The PDK used here is ASAP7 with modified .lib files: the timing, capacitance and power values were changed, while the .lef, .gds and wire RC files are unchanged. All results below are for the modified .lib, and differ from what the original PDK gives.

File: src/rtl/wb_pkg.sv
// Shared Wishbone-classic definitions: bus widths, initiator state encoding and
// helpers used by initiator and future slave blocks.
package wb_pkg;

    localparam int unsigned WB_ADR_W = 30;
    localparam int unsigned WB_DAT_W = 32;
    localparam int unsigned WB_SEL_W = 4;

    typedef enum logic [1:0] {
        IDLE,
        BUS,
        RESP
    } wb_init_state_e;

    localparam logic [WB_DAT_W-1:0] WB_ERR_DATA = 32'h0;

    // Counter width able to hold TIMEOUT, never narrower than one bit.
    function automatic int unsigned wb_cnt_width(input int unsigned timeout);
        int unsigned w;
        w = $clog2(timeout + 1);
        return (w < 1) ? 1 : w;
    endfunction

endpackage

File: src/rtl/wb_timeout.sv
// Saturating cycle counter with synchronous clear and count enable; flags
// expiry on the last of TIMEOUT counted cycles. TIMEOUT=0 never expires.
module wb_timeout
    import wb_pkg::*;
#(
    parameter int unsigned TIMEOUT = 255
) (
    input  logic clk_i,
    input  logic rst_ni,
    input  logic clr_i,
    input  logic en_i,
    output logic expired_o
);

    localparam int unsigned CNT_W = wb_cnt_width(TIMEOUT);
    localparam logic [CNT_W-1:0] LAST = (TIMEOUT == 0) ? '0 : CNT_W'(TIMEOUT - 1);

    logic [CNT_W-1:0] cnt_q;

    always_ff @(posedge clk_i or negedge rst_ni) begin
        if (!rst_ni) begin
            cnt_q <= '0;
        end else if (clr_i) begin
            cnt_q <= '0;
        end else if (en_i && (cnt_q != '1)) begin
            cnt_q <= cnt_q + CNT_W'(1);
        end
    end

    assign expired_o = (TIMEOUT != 0) && (cnt_q == LAST);

endmodule

File: src/rtl/wb_initiator.sv
// Wishbone-classic bus master: one bus cycle per command from a valid/ready
// request channel, result returned on a valid/ready response channel.
module wb_initiator
    import wb_pkg::*;
#(
    parameter int unsigned TIMEOUT = 255
) (
    input  logic                clk_i,
    input  logic                rst_ni,
    input  logic                req_valid_i,
    output logic                req_ready_o,
    input  logic                req_we_i,
    input  logic [WB_ADR_W-1:0] req_adr_i,
    input  logic [WB_SEL_W-1:0] req_sel_i,
    input  logic [WB_DAT_W-1:0] req_dat_i,
    output logic                rsp_valid_o,
    input  logic                rsp_ready_i,
    output logic [WB_DAT_W-1:0] rsp_dat_o,
    output logic                rsp_err_o,
    output logic                stb_o,
    output logic                we_o,
    output logic [WB_ADR_W-1:0] adr_o,
    output logic [WB_SEL_W-1:0] sel_o,
    output logic [WB_DAT_W-1:0] dat_o,
    input  logic [WB_DAT_W-1:0] dat_i,
    input  logic                ack_i
);

    wb_init_state_e state_q, state_d;

    logic accept;
    logic ack_hit;
    logic to_hit;
    logic cnt_en;
    logic expired;

    assign req_ready_o = (state_q == IDLE) && rst_ni;
    assign accept      = req_valid_i && req_ready_o;
    assign ack_hit     = (state_q == BUS) && ack_i;
    assign to_hit      = (state_q == BUS) && !ack_i && expired;
    assign cnt_en      = (state_q == BUS) && !ack_i;

    wb_timeout #(
        .TIMEOUT(TIMEOUT)
    ) u_timeout (
        .clk_i    (clk_i),
        .rst_ni   (rst_ni),
        .clr_i    (accept),
        .en_i     (cnt_en),
        .expired_o(expired)
    );

    always_ff @(posedge clk_i or negedge rst_ni) begin
        if (!rst_ni) begin
            state_q <= IDLE;
        end else begin
            state_q <= state_d;
        end
    end

    always_comb begin
        state_d = state_q;
        case (state_q)
            IDLE:    if (accept) state_d = BUS;
            BUS:     if (ack_hit || to_hit) state_d = RESP;
            RESP:    if (rsp_ready_i) state_d = IDLE;
            default: state_d = IDLE;
        endcase
    end

    // Bus fields are left as-is after the cycle; only stb_o qualifies them.
    always_ff @(posedge clk_i or negedge rst_ni) begin
        if (!rst_ni) begin
            stb_o       <= 1'b0;
            we_o        <= 1'b0;
            adr_o       <= '0;
            sel_o       <= '0;
            dat_o       <= '0;
            rsp_valid_o <= 1'b0;
            rsp_dat_o   <= '0;
            rsp_err_o   <= 1'b0;
        end else begin
            if (accept) begin
                stb_o <= 1'b1;
                we_o  <= req_we_i;
                adr_o <= req_adr_i;
                sel_o <= req_sel_i;
                dat_o <= req_dat_i;
            end
            if (ack_hit) begin
                stb_o       <= 1'b0;
                rsp_valid_o <= 1'b1;
                rsp_err_o   <= 1'b0;
                rsp_dat_o   <= we_o ? '0 : dat_i;
            end else if (to_hit) begin
                stb_o       <= 1'b0;
                rsp_valid_o <= 1'b1;
                rsp_err_o   <= 1'b1;
                rsp_dat_o   <= WB_ERR_DATA;
            end
            if ((state_q == RESP) && rsp_ready_i) begin
                rsp_valid_o <= 1'b0;
            end
        end
    end

endmodule

File: config.mk
export PLATFORM = asap7
export DESIGN_NAME = wb_initiator
export DESIGN_NICKNAME = d
export VERILOG_FILES = /design/src/rtl/wb_pkg.sv /design/src/rtl/wb_timeout.sv /design/src/rtl/wb_initiator.sv
export SDC_FILE = /design/constraint.sdc
export NUM_CORES = 1
export LEC_CHECK = 0
export BUFFER_PORTS_ARGS = -buffer_cell BUFx2_ASAP7_75t_R
export CAP_MARGIN = 20
export CORE_MARGIN = 2.5
export CORE_UTILIZATION = 40
export CORNER = WC
export DETAILED_ROUTE_END_ITERATION = 7
export HOLD_SLACK_MARGIN = 5.0
export PLACE_DENSITY = 0.65
export SLEW_MARGIN = 5
export SYNTH_ARGS = -nofsm -noshare
export SYNTH_HDL_FRONTEND = slang
export SYNTH_SLANG_ARGS = --single-unit
export WC_NLDM_LIB_FILES = /design/modified/asap7sc7p5t_AO_RVT_SS_nldm_211120.lib /design/modified/asap7sc7p5t_INVBUF_RVT_SS_nldm_220122.lib /design/modified/asap7sc7p5t_OA_RVT_SS_nldm_211120.lib /design/modified/asap7sc7p5t_SIMPLE_RVT_SS_nldm_211120.lib /design/modified/asap7sc7p5t_SEQ_RVT_SS_nldm_220123.lib
File: constraint.sdc
# times in ps, capacitances in fF
create_clock -name clk_i -period 773 [get_ports clk_i]
set_input_delay 77.3 -clock clk_i [delete_from_list [all_inputs] [get_ports clk_i]]
set_output_delay 77.3 -clock clk_i [all_outputs]
set_load 5 [all_outputs]
File: asap7_excerpts/config.mk
# From asap7/config.mk (excerpt)
# The design's config.mk overrides what is set with ?=.
export DONT_USE_CELLS          = *x1p*_ASAP7* *xp*_ASAP7*
export DONT_USE_CELLS          += SDF* ICG*
export PLACE_DENSITY ?= 0.60
export MIN_ROUTING_LAYER       ?= M2
export MIN_CLK_ROUTING_LAYER   ?= M4
export MAX_ROUTING_LAYER       ?= M7
File: asap7_excerpts/tech.lef
# From asap7/lef/asap7_tech_1x_201209.lef (excerpt)
LAYER M2
  TYPE ROUTING ;
  DIRECTION HORIZONTAL ;
  WIDTH 0.018 ;
  PITCH 0.045 0.036 ;
END M2
LAYER M3
  TYPE ROUTING ;
  DIRECTION VERTICAL ;
  PITCH 0.036 ;
  WIDTH 0.018 ;
END M3
LAYER M4
  TYPE ROUTING ;
  DIRECTION HORIZONTAL ;
  PITCH 0.048 ;
  WIDTH 0.024 ;
END M4
LAYER M5
  TYPE ROUTING ;
  DIRECTION VERTICAL ;
  PITCH 0.048 ;
  WIDTH 0.024 ;
END M5
LAYER M6
  TYPE ROUTING ;
  DIRECTION HORIZONTAL ;
  PITCH 0.064 ;
  WIDTH 0.032 ;
END M6
LAYER M7
  TYPE ROUTING ;
  DIRECTION VERTICAL ;
  PITCH 0.064 ;
  WIDTH 0.032 ;
  TYPE ROUTING ;
  DIRECTION VERTICAL ;
END M7
# From asap7/lef/asap7sc7p5t_28_R_1x_220121a.lef (excerpt)
SITE asap7sc7p5t
  CLASS CORE ;
  SIZE 0.054 BY 0.270 ;
END asap7sc7p5t
File: asap7_excerpts/setRC.tcl
# From asap7/setRC.tcl (excerpt)
# kohm/um and fF/um, for estimates until the routed wires are extracted.
set_layer_rc -layer M2 -resistance 4.62311E-02 -capacitance 1.84542E-01
set_layer_rc -layer M3 -resistance 3.63251E-02 -capacitance 1.53955E-01
set_layer_rc -layer M4 -resistance 2.03083E-02 -capacitance 1.89434E-01
set_layer_rc -layer M5 -resistance 1.93005E-02 -capacitance 1.71593E-01
set_layer_rc -layer M6 -resistance 1.18619E-02 -capacitance 1.76146E-01
set_layer_rc -layer M7 -resistance 1.25311E-02 -capacitance 1.47030E-01
set_wire_rc -signal -resistance 3.23151E-02 -capacitance 1.73323E-01
set_wire_rc -clock -resistance 5.13971E-02 -capacitance 1.44549E-01
File: asap7_excerpts/modified/cells.lib
/* modified .lib: these are not the original PDK's values */
/* Excerpt of the modified library that the flow read. Cells: for some kinds of gate, the type with
   the most instances after synthesis of run 1. Some cells of the worst setup path after synthesis
   of run 1 are included. Delay tables are given for some arcs of that path, cut to the rows and
   columns near its slews and loads. Of an arc's conditions, only those that set its delay on the
   path are kept. The other tables are samples, cut to their first index points. Units and nominal
   conditions, the same in each file, are given once. Other cells, attributes and tables are
   omitted. */
/* /design/modified/asap7sc7p5t_AO_RVT_SS_nldm_211120.lib (modified) */
library (asap7sc7p5t_AO_RVT_SS_nldm_211120) {
  delay_model : table_lookup;
  capacitive_load_unit (1,ff);
  leakage_power_unit : "1pW";
  time_unit : "1ps";
  voltage_unit : "1V";
  nom_voltage : 0.63;
  lu_table_template (delay_template_7x7_x1) {
    variable_1 : input_net_transition;
    variable_2 : total_output_net_capacitance;
  }
  power_lut_template (power_template_7x7_x1) {
    variable_1 : input_transition_time;
    variable_2 : total_output_net_capacitance;
  }
  cell (AO21x1_ASAP7_75t_R) {
    area : 0.08748;
    leakage_power () {
      value : 733.962;
    }
    pin (Y) {
      direction : output;
      function : "(A1 * A2) + (B)";
      internal_power () {
        related_pin : "B";
        when : "(!A1 * !A2)";
        rise_power (power_template_7x7_x1) {
          index_1 ("5, 10");
          index_2 ("0.72, 1.44");
          values ( \
            "0.0726593, 0.0750429", \
            "0.0705546, 0.0730304" \
          );
        }
      }
    }
    pin (A1) {
      direction : input;
      capacitance : 0.40646;
    }
    pin (A2) {
      direction : input;
      capacitance : 0.417319;
    }
    pin (B) {
      direction : input;
      capacitance : 0.418021;
    }
  }
  cell (AO21x2_ASAP7_75t_R) {
    area : 0.10206;
    pin (Y) {
      direction : output;
      function : "(A1 * A2) + (B)";
      timing () {
        related_pin : "A2";
        timing_sense : positive_unate;
        timing_type : combinational;
        cell_fall (delay_template_7x7_x1) {
          index_1 ("20, 40, 80");
          index_2 ("2.88, 5.76, 11.52");
          values ( \
            "52.782, 62.9487, 80.6159", \
            "60.0127, 69.8517, 87.5334", \
            "72.334, 82.7884, 100.616" \
          );
        }
      }
    }
    pin (A1) {
      direction : input;
      capacitance : 0.406813;
    }
    pin (A2) {
      direction : input;
      capacitance : 0.418452;
    }
    pin (B) {
      direction : input;
      capacitance : 0.418928;
    }
  }
  cell (AO32x1_ASAP7_75t_R) {
    area : 0.11664;
    pin (Y) {
      direction : output;
      function : "(A1 * A2 * A3) + (B1 * B2)";
      timing () {
        related_pin : "B1";
        timing_sense : positive_unate;
        timing_type : combinational;
        when : "(A1 * A2 * !A3 * B2)";
        cell_fall (delay_template_7x7_x1) {
          index_1 ("5, 10, 20");
          index_2 ("0.72, 1.44, 2.88");
          values ( \
            "49.617, 55.7541, 65.9345", \
            "51.0049, 57.1654, 67.3294", \
            "54.133, 60.3067, 70.487" \
          );
        }
      }
    }
    pin (A1) {
      direction : input;
      capacitance : 0.368913;
    }
    pin (A2) {
      direction : input;
      capacitance : 0.302455;
    }
    pin (A3) {
      direction : input;
      capacitance : 0.340612;
    }
    pin (B1) {
      direction : input;
      capacitance : 0.32816;
    }
    pin (B2) {
      direction : input;
      capacitance : 0.294744;
    }
  }
}
/* /design/modified/asap7sc7p5t_INVBUF_RVT_SS_nldm_220122.lib (modified) */
library (asap7sc7p5t_INVBUF_RVT_SS_nldm_211120) {
  lu_table_template (delay_template_7x7_x1) {
    variable_1 : input_net_transition;
    variable_2 : total_output_net_capacitance;
  }
  power_lut_template (power_template_7x7_x1) {
    variable_1 : input_transition_time;
    variable_2 : total_output_net_capacitance;
  }
  cell (BUFx2_ASAP7_75t_R) {
    area : 0.0729;
    leakage_power () {
      value : 810.937;
    }
    pin (Y) {
      direction : output;
      function : "A";
      internal_power () {
        related_pin : "A";
        rise_power (power_template_7x7_x1) {
          index_1 ("5, 10");
          index_2 ("1.44, 2.88");
          values ( \
            "0.134195, 0.140308", \
            "0.13234, 0.138248" \
          );
        }
      }
    }
    pin (A) {
      direction : input;
      capacitance : 0.4052;
    }
  }
  cell (BUFx3_ASAP7_75t_R) {
    area : 0.08748;
    pin (Y) {
      direction : output;
      function : "A";
      timing () {
        related_pin : "A";
        timing_sense : positive_unate;
        timing_type : combinational;
        cell_fall (delay_template_7x7_x1) {
          index_1 ("10, 20, 40");
          index_2 ("1.44, 2.88");
          values ( \
            "25.9034, 29.2221", \
            "29.4847, 32.8068", \
            "36.2984, 39.5952" \
          );
        }
      }
    }
    pin (A) {
      direction : input;
      capacitance : 0.470166;
    }
  }
  cell (BUFx6f_ASAP7_75t_R) {
    area : 0.1458;
    pin (Y) {
      direction : output;
      function : "A";
      timing () {
        related_pin : "A";
        timing_sense : positive_unate;
        timing_type : combinational;
        cell_fall (delay_template_7x7_x1) {
          index_1 ("10, 20, 40");
          index_2 ("2.88, 5.76, 11.52");
          values ( \
            "24.8186, 28.0702, 33.5423", \
            "28.232, 31.5487, 37.0813", \
            "34.975, 38.3143, 43.818" \
          );
        }
      }
    }
    pin (A) {
      direction : input;
      capacitance : 0.895392;
    }
  }
  cell (INVx1_ASAP7_75t_R) {
    area : 0.04374;
    leakage_power () {
      value : 622.299;
    }
    pin (Y) {
      direction : output;
      function : "!A";
      timing () {
        related_pin : "A";
        timing_sense : negative_unate;
        timing_type : combinational;
        cell_rise (delay_template_7x7_x1) {
          index_1 ("5, 10");
          index_2 ("0.72, 1.44");
          values ( \
            "7.55138, 11.1137", \
            "8.89618, 12.4831" \
          );
        }
      }
    }
    pin (A) {
      direction : input;
      capacitance : 0.584554;
    }
  }
}
/* /design/modified/asap7sc7p5t_OA_RVT_SS_nldm_211120.lib (modified) */
library (asap7sc7p5t_OA_RVT_SS_nldm_211120) {
  lu_table_template (delay_template_7x7_x1) {
    variable_1 : input_net_transition;
    variable_2 : total_output_net_capacitance;
  }
  cell (OA211x2_ASAP7_75t_R) {
    area : 0.11664;
    leakage_power () {
      value : 1189.7;
    }
    pin (Y) {
      direction : output;
      function : "(A1 * B * C) + (A2 * B * C)";
      timing () {
        related_pin : "A1";
        timing_sense : positive_unate;
        timing_type : combinational;
        cell_rise (delay_template_7x7_x1) {
          index_1 ("5, 10, 20");
          index_2 ("1.44, 2.88");
          values ( \
            "41.9956, 49.2378", \
            "43.5358, 50.7602", \
            "46.8228, 54.0683" \
          );
        }
      }
    }
    pin (A1) {
      direction : input;
      capacitance : 0.352964;
    }
    pin (A2) {
      direction : input;
      capacitance : 0.375494;
    }
    pin (B) {
      direction : input;
      capacitance : 0.284655;
    }
    pin (C) {
      direction : input;
      capacitance : 0.292622;
    }
  }
}
/* /design/modified/asap7sc7p5t_SIMPLE_RVT_SS_nldm_211120.lib (modified) */
library (asap7sc7p5t_SIMPLE_RVT_SS_nldm_211120) {
  lu_table_template (delay_template_7x7_x1) {
    variable_1 : input_net_transition;
    variable_2 : total_output_net_capacitance;
  }
  cell (AND2x2_ASAP7_75t_R) {
    area : 0.08748;
    leakage_power () {
      value : 2032.61;
    }
    pin (Y) {
      direction : output;
      function : "(A * B)";
      timing () {
        related_pin : "A";
        timing_sense : positive_unate;
        timing_type : combinational;
        cell_rise (delay_template_7x7_x1) {
          index_1 ("5, 10, 20");
          index_2 ("1.44, 2.88, 5.76");
          values ( \
            "27.4817, 32.992, 42.6975", \
            "28.8665, 34.3742, 44.0864", \
            "31.4106, 36.9011, 46.6103" \
          );
        }
      }
    }
    pin (A) {
      direction : input;
      capacitance : 0.425121;
    }
    pin (B) {
      direction : input;
      capacitance : 0.465869;
    }
  }
  cell (NAND2x1_ASAP7_75t_R) {
    area : 0.08748;
    leakage_power () {
      value : 826.119;
    }
    pin (Y) {
      direction : output;
      function : "(!A) + (!B)";
      timing () {
        related_pin : "A";
        timing_sense : negative_unate;
        timing_type : combinational;
        cell_rise (delay_template_7x7_x1) {
          index_1 ("5, 10");
          index_2 ("0.72, 1.44, 2.88");
          values ( \
            "10.5673, 13.9181, 20.4784", \
            "11.7281, 15.1076, 21.6952" \
          );
        }
      }
    }
    pin (A) {
      direction : input;
      capacitance : 0.702923;
    }
    pin (B) {
      direction : input;
      capacitance : 0.702577;
    }
  }
  cell (NOR2x1_ASAP7_75t_R) {
    area : 0.08748;
    leakage_power () {
      value : 1190.23;
    }
    pin (Y) {
      direction : output;
      function : "(!A * !B)";
      timing () {
        related_pin : "A";
        timing_sense : negative_unate;
        timing_type : combinational;
        cell_rise (delay_template_7x7_x1) {
          index_1 ("5, 10, 20");
          index_2 ("0.72, 1.44");
          values ( \
            "11.853, 15.8056", \
            "13.2403, 17.2222", \
            "15.6419, 19.6535" \
          );
        }
      }
    }
    pin (A) {
      direction : input;
      capacitance : 0.676948;
    }
    pin (B) {
      direction : input;
      capacitance : 0.688071;
    }
  }
  cell (OR3x2_ASAP7_75t_R) {
    area : 0.10206;
    pin (Y) {
      direction : output;
      function : "(A) + (B) + (C)";
      timing () {
        related_pin : "B";
        timing_sense : positive_unate;
        timing_type : combinational;
        cell_fall (delay_template_7x7_x1) {
          index_1 ("10, 20, 40");
          index_2 ("1.44, 2.88, 5.76");
          values ( \
            "56.3768, 63.0701, 73.6381", \
            "58.6066, 65.2844, 75.8439", \
            "63.006, 69.6887, 80.253" \
          );
        }
      }
    }
    pin (A) {
      direction : input;
      capacitance : 0.472776;
    }
    pin (B) {
      direction : input;
      capacitance : 0.437534;
    }
    pin (C) {
      direction : input;
      capacitance : 0.462935;
    }
  }
  cell (OR4x1_ASAP7_75t_R) {
    area : 0.10206;
    leakage_power () {
      value : 557.793;
    }
    pin (Y) {
      direction : output;
      function : "(A) + (B) + (C) + (D)";
    }
    pin (A) {
      direction : input;
      capacitance : 0.47643;
    }
    pin (B) {
      direction : input;
      capacitance : 0.438497;
    }
    pin (C) {
      direction : input;
      capacitance : 0.435034;
    }
    pin (D) {
      direction : input;
      capacitance : 0.451454;
    }
  }
  cell (OR4x2_ASAP7_75t_R) {
    area : 0.11664;
    pin (Y) {
      direction : output;
      function : "(A) + (B) + (C) + (D)";
      timing () {
        related_pin : "B";
        timing_sense : positive_unate;
        timing_type : combinational;
        cell_fall (delay_template_7x7_x1) {
          index_1 ("20, 40, 80");
          index_2 ("1.44, 2.88");
          values ( \
            "72.8449, 80.4507", \
            "76.9097, 84.5382", \
            "85.7868, 93.3832" \
          );
        }
      }
    }
    pin (A) {
      direction : input;
      capacitance : 0.475068;
    }
    pin (B) {
      direction : input;
      capacitance : 0.43668;
    }
    pin (C) {
      direction : input;
      capacitance : 0.434641;
    }
    pin (D) {
      direction : input;
      capacitance : 0.450025;
    }
  }
  cell (TIEHIx1_ASAP7_75t_R) {
    area : 0.04374;
    leakage_power () {
      value : 0.82382;
    }
    pin (H) {
      direction : output;
      function : "1";
    }
  }
}
/* /design/modified/asap7sc7p5t_SEQ_RVT_SS_nldm_220123.lib (modified) */
library (asap7sc7p5t_SEQ_RVT_SS_nldm_220123) {
  lu_table_template (delay_template_7x7) {
    variable_1 : input_net_transition;
    variable_2 : total_output_net_capacitance;
  }
  power_lut_template (passive_power_template_7x1) {
    variable_1 : input_transition_time;
  }
  cell (DFFASRHQNx1_ASAP7_75t_R) {
    area : 0.37908;
    leakage_power () {
      value : 1842.02;
    }
    pin (QN) {
      direction : output;
      function : "IQN";
      timing () {
        related_pin : "CLK";
        timing_sense : non_unate;
        timing_type : rising_edge;
        cell_fall (delay_template_7x7) {
          index_1 ("5, 10");
          index_2 ("1.44, 2.88, 5.76");
          values ( \
            "101.359, 117.4, 140.622", \
            "103.453, 119.497, 142.703" \
          );
        }
      }
    }
    pin (CLK) {
      direction : input;
      capacitance : 0.399263;
      internal_power () {
        when : "(!D * !RESETN * !SETN * !QN)";
        rise_power (passive_power_template_7x1) {
          index_1 ("5, 10");
          values ( \
            "0.299298, 0.297081" \
          );
        }
      }
    }
    pin (D) {
      direction : input;
      capacitance : 0.485586;
    }
    pin (RESETN) {
      direction : input;
      capacitance : 0.647703;
    }
    pin (SETN) {
      direction : input;
      capacitance : 0.944297;
    }
    ff (IQN,IQNN) {
      clear : "!SETN";
      clocked_on : "CLK";
      next_state : "!D";
      preset : "!RESETN";
    }
  }
}
Results with the modified .lib:
Use of the excerpt's cells after synthesis of run 1:

Instances and area
* DFFASRHQNx1: number 112, area of all instances 42.457 sq um
* INVx1: number 110, area of all instances 4.811 sq um
* BUFx2: number 98, area of all instances 7.144 sq um
* AO21x1: number 72, area of all instances 6.299 sq um
* AND2x2: number 68, area of all instances 5.949 sq um
* AO32x1: number 32, area of all instances 3.732 sq um
* BUFx3: number 29, area of all instances 2.537 sq um
* OA211x2: number 4, area of all instances 0.467 sq um
* NAND2x1: number 4, area of all instances 0.350 sq um
* NOR2x1: number 4, area of all instances 0.350 sq um
* BUFx6f: number 3, area of all instances 0.437 sq um
* OR4x1: number 3, area of all instances 0.306 sq um
* OR4x2: number 1, area of all instances 0.117 sq um
* AO21x2: number 1, area of all instances 0.102 sq um
* OR3x2: number 1, area of all instances 0.102 sq um
* TIEHIx1: number 1, area of all instances 0.044 sq um
* other types (11): number 23, area of all instances 2.420 sq um
* all cells: number 566, area of all instances 77.624 sq um

Cell delays on the worst setup path before layout of run 1:

Ideal clock, no wire load.

* kind: register -> register
* clock arrival at the launching flip-flop: 0.0 ps

Arcs
* DFFASRHQNx1: timing arc CLK to QN, edges rise to fall, input transition 0.0 ps, fanout 5, load capacitance 2.81 fF, cell delay 114.5 ps
* OR4x2: timing arc B to Y, edges fall to fall, input transition 67.0 ps, fanout 4, load capacitance 2.19 fF, cell delay 86.8 ps
* OR3x2: timing arc B to Y, edges fall to fall, input transition 33.7 ps, fanout 5, load capacitance 2.46 fF, cell delay 66.4 ps
* AO21x2: timing arc A2 to Y, edges fall to fall, input transition 29.8 ps, fanout 6, load capacitance 3.67 fF, cell delay 59.0 ps
* BUFx6f: timing arc A to Y, edges fall to fall, input transition 33.7 ps, fanout 10, load capacitance 3.36 fF, cell delay 33.4 ps
* AO32x1: timing arc B1 to Y, edges fall to fall, input transition 13.3 ps, fanout 1, load capacitance 0.47 fF, cell delay 49.9 ps
* BUFx3: timing arc A to Y, edges fall to fall, input transition 19.2 ps, fanout 1, load capacitance 0.48 fF, cell delay 27.0 ps

* data arrival time: 437.0 ps
* required time: 760.8 ps
* slack: 323.8 ps

Results with the modified .lib:
==> results of run 1 <==
## synthesized netlist by cell type, drive strengths merged
library cell / instances
OAI21: 2
AND2: 68
NOR2: 4
AO21: 73
BUF: 130
AOI22: 1
AO32: 32
NAND2: 4
AOI21: 2
AND4: 2
OA211: 4
TIEHI: 1
NOR3: 1
AND3: 6
OA21: 2
AOI211: 1
OR3: 4
OR2: 3
OR4: 4
INV: 110
DFFASRHQN: 112
## area by class of cell
cell class              instances  area, um^2  area share (%)
inverters                     110        4.81            5.15
well taps                     100        2.92            3.12
flip-flops and latches        112        42.5            45.4
repair buffers                226        16.6            17.8
tie cells                     112        4.90            5.24
clock inverters                 7       0.642           0.686
clock buffers                   9       0.919           0.983
multi-input cells             213        20.2            21.6
## sequential cells by signal (all words and copies together), names as in the netlist
name	cells
adr_o	30
rsp_dat_o	32
we_o	1
stb_o	1
u_timeout.cnt_q	8
sel_o	4
rsp_valid_o	1
rsp_err_o	1
dat_o	32
state_q	2
## power by group through the flow
| stage | Clock, mW | Combinational (mW) | Sequential, mW |
|---|---|---|---|
| 2_1_floorplan | 0 | 0.303 | 0.332 |
| 3_3_place_gp | 0 | 0.327 | 0.334 |
| 3_5_place_dp | 0 | 0.329 | 0.336 |
| 4_1_cts | 0.0669 | 0.331 | 0.329 |
| 5_1_grt | 0.0706 | 0.343 | 0.332 |
| 6_report | 0.0652 | 0.326 | 0.329 |
## per-stage QoR
stage                     setup WS (ps)  util (%)
after floorplan                     324         -
after global placement              219      48.4
after detailed placement            212      48.4
after CTS                           243      49.3
after global routing                209      49.9
final                               237      49.9
## how the worst max path moves through the flow
stage	start	cells past startpoint	to
floorplan	u_timeout.cnt_q[4]	6	rsp_dat_o[0]
global route	state_q[1]	5	adr_o[7]
CTS	state_q[1]	5	adr_o[16]
global placement	rst_ni	6	adr_o[23]
finish	state_q[1]	5	adr_o[17]
detailed placement	rst_ni	6	adr_o[24]
## logic make-up (layout without fill, tap and decap cells)
group | count (synthesis) | in the layout | share of synthesized area (%)
buffers and inverters | 240 | 352 | 19.2
AOI/OAI and AO/OA | 117 | 117 | 14.9
DFF | 112 | 112 | 54.7
and+or+nand+nor | 96 | 96 | 11.1
other | 1 | 112 | 0.0563
## layer usage
metal / share of wire [%] / GRT usage [%] / vias to the layer above
M6: 0 / 0 / 0
M3: 47 / 12.2 / 370
M4: 12 / 3.68 / 153
M2: 31 / 10.6 / 2769
M1: - / - / 1994
M5: 11 / 4.33 / 0
M7: 0 / 0 / -
==> impl_metrics.csv, run 1 <==
group,metric,value,unit
setup_path,reg2reg_slack,237,ps
global_routing,grt_pass1_wl,2.81,mm
clocking,clk_pin_slew,48,ps
cells_and_area,syn_to_final_growth,20.4,%
drt,drcViolationCount,0,
cells_and_area,n_fill_cell,965,
power,leakagePower,490,nW
cells_and_area,final_cells,889,
status,status,"finished clean",
synthesis,synthCells,566,
drt,drtIter0Drc,116,
drt,wirelength,1.90,mm
synthesis,avgSynthCellArea,0.137,um^2
setup_path,cp_cell_sequence,"AND3x1 > AND2x2 > BUFx3 > AND2x2 > AO21x1",
global_routing,grt_overflow_total,0,
drt,via_per_inst,5.95,
drt,vias,5286,
global_routing,first_global_vias,5000,
power,p_per_area,7710,mW/mm^2
setup_path,max_stage_delay,140,ps
setup_path,reg2reg_depth,5,
global_routing,track_usage,6.22,%
timing,setup_viol,0,
setup_path,crit_required,835,ps
clocking,numCtsBuffers,9,
timing,hold_viol,0,
setup_path,crit_type,"flip-flop to flip-flop",
synthesis,yosysWarnings,1,
power,total_power,0.720,mW
place,hpwl,1.50,mm
place,io_buffers,206,
timing,timing.hold.ws,9.08,ps
synthesis,syn-cell-area,77.6,um^2
clocking,clkSinkCount,112,
timing,slew_viol_final,0,
timing,fin_crit,536,ps
power,p_switching,0.270,mW
clocking,clk_latency,94,ps
timing,grt_setup_unrepaired,"no",
hold_path,min_path_type,"input port to async pin",
place,dpl_cell_area,90.7,um^2
power,pwr-share-seq,45.6,%
die,ioPinCount,207,
setup_path,r2r_start,"state_q[1]",
setup_path,path_common_cell,"AND2x2",
timing,skew,8.56,ps
die,dieArea,358,um^2
drt,ant_nets,0,
clocking,cts_root_buffer,"BUFx4",
synthesis,synth_top_cell_area_share,54.7,%
clocking,cts_setup_buffers,0,
global_routing,grt_max_degree,77,
drt,drt-wirelength-per-cell,2.13,um
place,dp.cells,857,
die,initial_core_util,41.4,%
cells_and_area,postLayoutCellArea,93.5,um^2
run,cap_violations,0,
timing,tightest_slew,261,ps
timing,timing.fmax,1870,MHz
timing,fin_crit_sh,69.3,%
setup_path,crit_arrival,598,ps
timing,maxSlewHeadroom,18.4,%
synthesis,synth_area_leaders,"DFFASRHQNx1, BUFx2, AO21x1, AND2x2, INVx1",
power,sw_frac_of_total,37.5,%
setup_path,start_kind,"flip-flop",
synthesis,netlist.top_cell.by_area,"DFFASRHQNx1",
cells_and_area,drive_gt1_share,40.9,%
power,peakVddDrop,0.00165,V
cells_and_area,final_common_cell,"BUFx2",
clocking,cts_tree,"built",
die,rows,50,
setup_path,crit_path_end_kind,"flip-flop",
die,chipHeight,18.9,um
timing,setup_tns,0,ps
clocking,htree_num_levels,3,
synthesis,yosysSeqAreaShare,54.7,%
setup_path,critPathBufInv,1,
clocking,cts_hold_buf,1,
setup_path,r2r_end,"adr_o[17]",
setup_path,critPathTopFamily,"simple AND/OR/NAND/NOR gates",
power,comb_power_share,45.3,%
setup_path,crit_fanout,50,
cells_and_area,antenna_cells,0,
die,design.core.area,187,um^2
drt,dr.pass1.iters,3,
power,pwr-share-clk,9.1,%
cells_and_area,nets,888,
synthesis,yosysUniqueCellTypes,27,
power,p_int,0.450,mW
drt,wl_m3,884,um
place,gp_congestion,0.535,
die,fp.dieW,18.9,um
cells_and_area,layout_common_cells,"BUFx2, DFFASRHQNx1, TIEHIx1",
drt,wl_m2,589,um
setup_path,cp_slowest_cell,"DFFASRHQNx1",
clocking,post_cts_resized,0,
drt,dr_wl_m4,219,um
clocking,cts.path.max_buffers,2,
synthesis,synth-seq-cells,112,
Note: power is estimated with default switching activity, not from simulation.
==> run 2: changes to the inputs <==
ABC_AREA = 1   (was unset)
PLACE_DENSITY = 0.66   (was 0.65)
clock period = 465 ps   (was 773 ps; I/O delays follow)
Results with the modified .lib:
==> run 2 against run 1 <==
  * Sequential share of layout area decreased by 11 points
  * Non-clock buffer count increased by 209
  * Total power increased by 52%
  * Register-to-register slack got worse by 150 ps
  * Final cell count increased by 38%
  * Utilization increased by 9.6 points
  * First-iteration DRC count increased by 32%
==> impl_metrics.csv, run 2 <==
group,metric,value,unit
synthesis,avgSynthCellArea,0.143,um^2
place,hpwl,1.62,mm
drt,dr.pass1.iters,4,
global_routing,grt_overflow_total,0,
clocking,clk_pin_slew,48,ps
die,rows,53,
setup_path,reg2reg_depth,6,
setup_path,r2r_start,"u_timeout.cnt_q[4]",
cells_and_area,syn_to_final_growth,46.1,%
setup_path,crit_required,419,ps
die,dieArea,381,um^2
die,ioPinCount,207,
die,initial_core_util,40.8,%
run,cap_violations,0,
synthesis,synthTopCellsByCount,"INVx1, NAND2x1, DFFASRHQNx1, OAI21x1, NAND3x1",
drt,ant_nets,0,
cells_and_area,final_cells,1230,
timing,fin_crit,386,ps
place,gp_congestion,0.528,
hold_path,min_path_type,"input port to flip-flop",
drt,wirelength,2.22,mm
drt,drcViolationCount,0,
synthesis,synthCells,591,
die,design.core.area,207,um^2
setup_path,crit_type,"flip-flop to primary output",
timing,hold_viol,0,
clocking,cts.path.max_buffers,2,
die,fp.dieW,19.5,um
timing,tightest_slew,227,ps
setup_path,critPathBufInv,2,
clocking,cts_tree,"built",
clocking,cts_root_buffer,"BUFx4",
synthesis,netlist.top_cell.by_area,"DFFASRHQNx1",
synthesis,synthMostInstantiatedCell,"INVx1",
drt,drt-wirelength-per-cell,1.80,um
cells_and_area,final_common_cell,"BUFx2",
cells_and_area,layout_common_cells,"BUFx2, INVx1, NAND2x1",
setup_path,crit_end,"we_o",
setup_path,cp_slowest_cell,"DFFASRHQNx1",
global_routing,grt_pass1_wl,3.39,mm
cells_and_area,antenna_cells,0,
drt,drtIter0Drc,153,
setup_path,r2r_end,"rsp_dat_o[31]",
setup_path,critPathTopFamily,"buffers and inverters",
setup_path,cp.depth,2,
synthesis,synth-seq-cells,112,
timing,grt_setup_unrepaired,"no",
setup_path,crit_fanout,14,
timing,slew_viol_final,0,
power,peakVddDrop,0.00262,V
synthesis,synth_top_cell_area_share,50.3,%
synthesis,synth_area_leaders,"DFFASRHQNx1, NAND2x1, NAND3x1, OAI21x1, INVx1",
cells_and_area,nets,1223,
setup_path,crit_arrival,340,ps
clocking,htree_num_levels,3,
cells_and_area,drive_gt1_share,40.7,%
cells_and_area,largestRegisters,"dat_o: 32 flops, rsp_dat_o: 32 flops, adr_o: 30 flops",
synthesis,syn-cell-area,84.4,um^2
drt,vias,6775,
power,leakagePower,614,nW
setup_path,max_stage_delay,118,ps
synthesis,yosysWarnings,1,
synthesis,async_flop_share,100,%
timing,skew,6.43,ps
global_routing,track_usage,6.86,%
timing,setup_tns,0,ps
clocking,cts_hold_buf,204,
timing,fin_crit_sh,83.0,%
timing,timing.fmax,2590,MHz
global_routing,first_global_vias,6332,
synthesis,synth_flop_cell,"DFFASRHQNx1",
drt,via_per_inst,5.51,
setup_path,start_kind,"flip-flop",
setup_path,crit_path_end_kind,"primary output",
clocking,post_cts_resized,0,
synthesis,yosysSeqAreaShare,50.3,%
power,total_power,1.10,mW
timing,maxSlewHeadroom,29.2,%
clocking,clk_latency,92,ps
place,io_buffers,206,
setup_path,reg2reg_slack,84,ps
timing,setup_viol,0,
die,chipHeight,19.5,um
place,dp.cells,995,
clocking,numCtsBuffers,9,
synthesis,yosysUniqueCellTypes,20,
power,p_per_area,8890,mW/mm^2
clocking,cts_setup_buffers,0,
cells_and_area,postLayoutCoreUtil,59.5,%
global_routing,grt_max_degree,66,
status,status,"finished clean",
setup_path,cp_cell_sequence,"INVx1 > BUFx2",
clocking,clkSinkCount,112,
setup_path,worstSetupStartpoint,"we_o",
run 2: cell types whose count changed after synthesis, sizes merged, moves of 4 or more:
cell	previous run	this run
OAI21	2	67
NAND2	4	124
NAND3	0	50
OR3	4	34
AO32	32	0
INV	110	153
OR4	4	0
NOR2	4	13
OA211	4	0
AND2	68	0
BUF	130	29
AO21	73	1
AND3	6	1
run 2: how the worst min path moves through the flow:
| stage | endpoint | slack, ps | cells past startpoint | startpoint |
|---|---|---|---|---|
| 3_5_place_dp | dat_o[30] | 74 | 3 | req_dat_i[30] |
| 2_1_floorplan | adr_o[0] | 15 | 0 | rst_ni |
| 4_1_cts | rsp_dat_o[31] | -27 | 4 | dat_i[31] |
| 5_1_grt | dat_o[19] | 7 | 5 | req_dat_i[19] |
| 3_3_place_gp | dat_o[0] | 73 | 3 | req_dat_i[0] |
| 6_report | dat_o[19] | 14 | 5 | req_dat_i[19] |
run 2: per-layer routing:
metal	routed length [um]	global-route usage (%)
M2	782	13.8
M6	0	0
M3	1000	13.0
M4	297	4.23
M5	136	2.81
M7	0	0
run 2: worst reg2reg max path, delay by kind of cell (launching register included):
family / cells / stage delay [ps]
buffers and inverters: 1 / 23
DFF: 1 / 117
and+or+nand+nor: 5 / 212
run 2: final cells by class:
type / instances / area (um^2)
Fill cell: 1094 / 83.8
Sequential cell: 112 / 42.5
Timing Repair Buffer: 435 / 32.2
Multi-Input combinational cell: 296 / 32.1
Inverter: 153 / 6.74
Tie cell: 112 / 4.90
Tap cell: 106 / 3.09
Clock buffer: 12 / 1.22
Clock inverter: 4 / 0.612
run 2: report_power, final:
group | switching, mW | internal, mW
Combinational | 0.300 | 0.194
Clock | 0.0707 | 0.0411
Sequential | 0.0440 | 0.445
Total | 0.415 | 0.680
run 2: kinds of logic after synthesis:
family / after synthesis / synth area share (%)
AOI/OAI and AO/OA: 69 / 9.50
xor gates and xnor gates: 3 / 0.570
buffers and inverters: 182 / 11.6
DFF: 112 / 50.3
other: 1 / 0.0518
and+or+nand+nor: 224 / 27.9
run 2: through the flow:
stage                     cell area (um^2)  worst slack [ps]  hold WS (ps)
after CTS                              122              77.8         -27.3
final                                  123              78.9          13.7
after global placement                 105              92.8          72.9
after floorplan                       89.3               115          14.6
after global routing                   123              62.0          7.09
after detailed placement               105              92.1          73.6
==> run 3: changes to the inputs <==
clock period = 332 ps   (was 465 ps; I/O delays follow)
Results with the modified .lib:
==> run 3 against run 2 <==
  * The flow now finishes with violations (negative setup slack)
  * Flip-flop and latch count unchanged
  * Final cell count increased by 8.0%
  * Non-clock buffer count is 98 higher
  * Die area is the same
  * Total power is 46% higher
  * Sequential power rose by 40%
  * Wire length increased by 7.5%
  * Cell area grew 8.2%
  * Worst hold slack got worse by 4.3 ps
  * Clock power is 40% higher
  * Largest power group unchanged
  * First-iteration DRC count rose by 45%
==> impl_metrics.csv, run 3 (synthesis gave the netlist of run 2 again) <==
group,metric,value,unit
status,status,"complete, but fails checks",
status,violations,"negative setup slack",
setup_path,crit_fanout,9,
drt,drtIter0Drc,222,
die,dieArea,381,um^2
die,initial_core_util,40.8,%
clocking,cts_root_buffer,"BUFx4",
global_routing,track_usage,7.07,%
cells_and_area,postLayoutCoreUtil,64.4,%
global_routing,grt_overflow_total,0,
place,gp_congestion,0.529,
timing,skew,6.57,ps
die,ioPinCount,207,
drt,ant_nets,0,
timing,timing.hold.ws,9.47,ps
global_routing,grt_max_degree,72,
die,chipHeight,19.5,um
setup_path,crit_type,"flip-flop to flip-flop",
clocking,clk_pin_slew,48,ps
cells_and_area,layout_common_cells,"BUFx2, INVx1, NAND2x1",
die,design.core.area,207,um^2
clocking,clk_latency,93,ps
setup_path,r2r_end,"rsp_dat_o[1]",
power,peakVddDrop,0.00363,V
drt,vias,7356,
drt,drcViolationCount,0,
cells_and_area,syn_to_final_growth,58.0,%
timing,hold_viol,0,
cells_and_area,final_common_cell,"BUFx2",
power,p_per_area,12000,mW/mm^2
clocking,htree_num_levels,3,
cells_and_area,antenna_cells,0,
setup_path,crit_path_end_kind,"flip-flop",
clocking,numCtsBuffers,9,
drt,drt-wirelength-per-cell,1.80,um
hold_path,min_path_type,"input port to async pin",
drt,wirelength,2.39,mm
timing,grt_setup_unrepaired,"yes",
clocking,cts_tree,"built",
die,rows,53,
setup_path,reg2reg_slack,-5,ps
power,leakagePower,712,nW
timing,slew_viol_final,0,
timing,setup_viol,4,
cells_and_area,nets,1321,
timing,fin_crit_sh,101,%
cells_and_area,largestRegisters,"dat_o: 32 flops, rsp_dat_o: 32 flops, adr_o: 30 flops",
setup_path,crit_arrival,400,ps
timing,maxSlewHeadroom,40.6,%
setup_path,start_kind,"flip-flop",
timing,setup_tns,-13.0,ps
run,cap_violations,0,
setup_path,reg2reg_depth,6,
place,hpwl,1.62,mm
setup_path,crit_required,395,ps
timing,timing.fmax,2970,MHz
drt,dr.pass1.iters,4,
cells_and_area,drive_gt1_share,46.0,%
setup_path,r2r_start,"state_q[0]",
place,io_buffers,206,
timing,tightest_slew,190,ps
drt,via_per_inst,5.54,
global_routing,first_global_vias,6722,
timing,setup_ws,-4.93,ps
clocking,cts.path.max_buffers,2,
global_routing,grt_pass1_wl,3.49,mm
clocking,clkSinkCount,112,
die,fp.dieW,19.5,um
timing,fin_crit,337,ps
-- run 3: cell count changes in the layout (fill, tap and decap cells not counted), moves of 2 or more --
cell / delta
BUFx2: +59
INVx1: -3
BUFx3: +19
INVx2: +4
NOR2x1: -2
CKINVDCx5p33: +2
NOR2x2: +2
BUFx6f: +9
INVx4: -2
BUFx12f: +8
-- run 3: metrics by stage --
stage / cell area, um^2 / setup slack (ps) / cells / power (mW)
after floorplan: 89.6 / -11.2 / 702 / 1.17
after global placement: 108 / 16.8 / 1018 / 1.37
after detailed placement: 108 / 13.4 / 1018 / 1.37
after CTS: 126 / -3.79 / 1251 / 1.58
after global routing: 133 / -8.19 / 1328 / 1.65
final: 133 / -4.93 / 1328 / 1.60
-- run 3: how the worst max path moves through the flow --
| stage | cells after the start | endpoint | slack (ps) | start |
|---|---|---|---|---|
| floorplan | 7 | adr_o[20] | -11 | state_q[0] |
| global placement | 7 | rsp_dat_o[16] | 17 | u_timeout.cnt_q[3] |
| detailed placement | 6 | rsp_dat_o[24] | 13 | state_q[1] |
| CTS | 2 | req_ready_o | -4 | state_q[1] |
| global route | 6 | rsp_dat_o[1] | -8 | state_q[0] |
| finish | 6 | rsp_dat_o[1] | -5 | state_q[0] |
-- run 3: report_power, final --
| part | switching (mW) | internal (mW) | total (mW) |
|---|---|---|---|
| registers | 0.0618 | 0.624 | 0.686 |
| logic | 0.433 | 0.319 | 0.753 |
| clock network | 0.103 | 0.0533 | 0.157 |
-- run 3: area by class of cell --
class	instances	area, um^2
Fill cell	996	73.7
Tap cell	106	3.09
Multi-Input combinational cell	296	32.3
Timing Repair Buffer	533	41.9
Sequential cell	112	42.5
Clock inverter	6	0.991
Clock buffer	10	0.991
Tie cell	112	4.90
Inverter	153	6.79
-- run 3: timing repair --
item,CTS,global route
cloned,3,1
gates resized for setup,12,26
setup endpoints to repair,2,59
setup buffers,5,5
hold endpoints to repair,152,114
pin swaps,0,2
hold buffers,209,71
-- run 3: critical path, cell delays in order (launching register included) --
cell and delay [ps]:
DFFASRHQNx1 117, BUFx3 41, NOR2x2 19, NAND2x2 25
BUFx6f 40, OR3x1 48, NAND2x1 12
-- run 3: metal layers --
layer | global-route usage [%] | share of wire (%) | wire [um]
M7 | 0 | 0 | 0
M3 | 13.9 | 48 | 1160
M6 | 0 | 0 | 0
M2 | 13.5 | 32 | 771
M4 | 4.18 | 13 | 303
M5 | 3.20 | 6.5 | 155
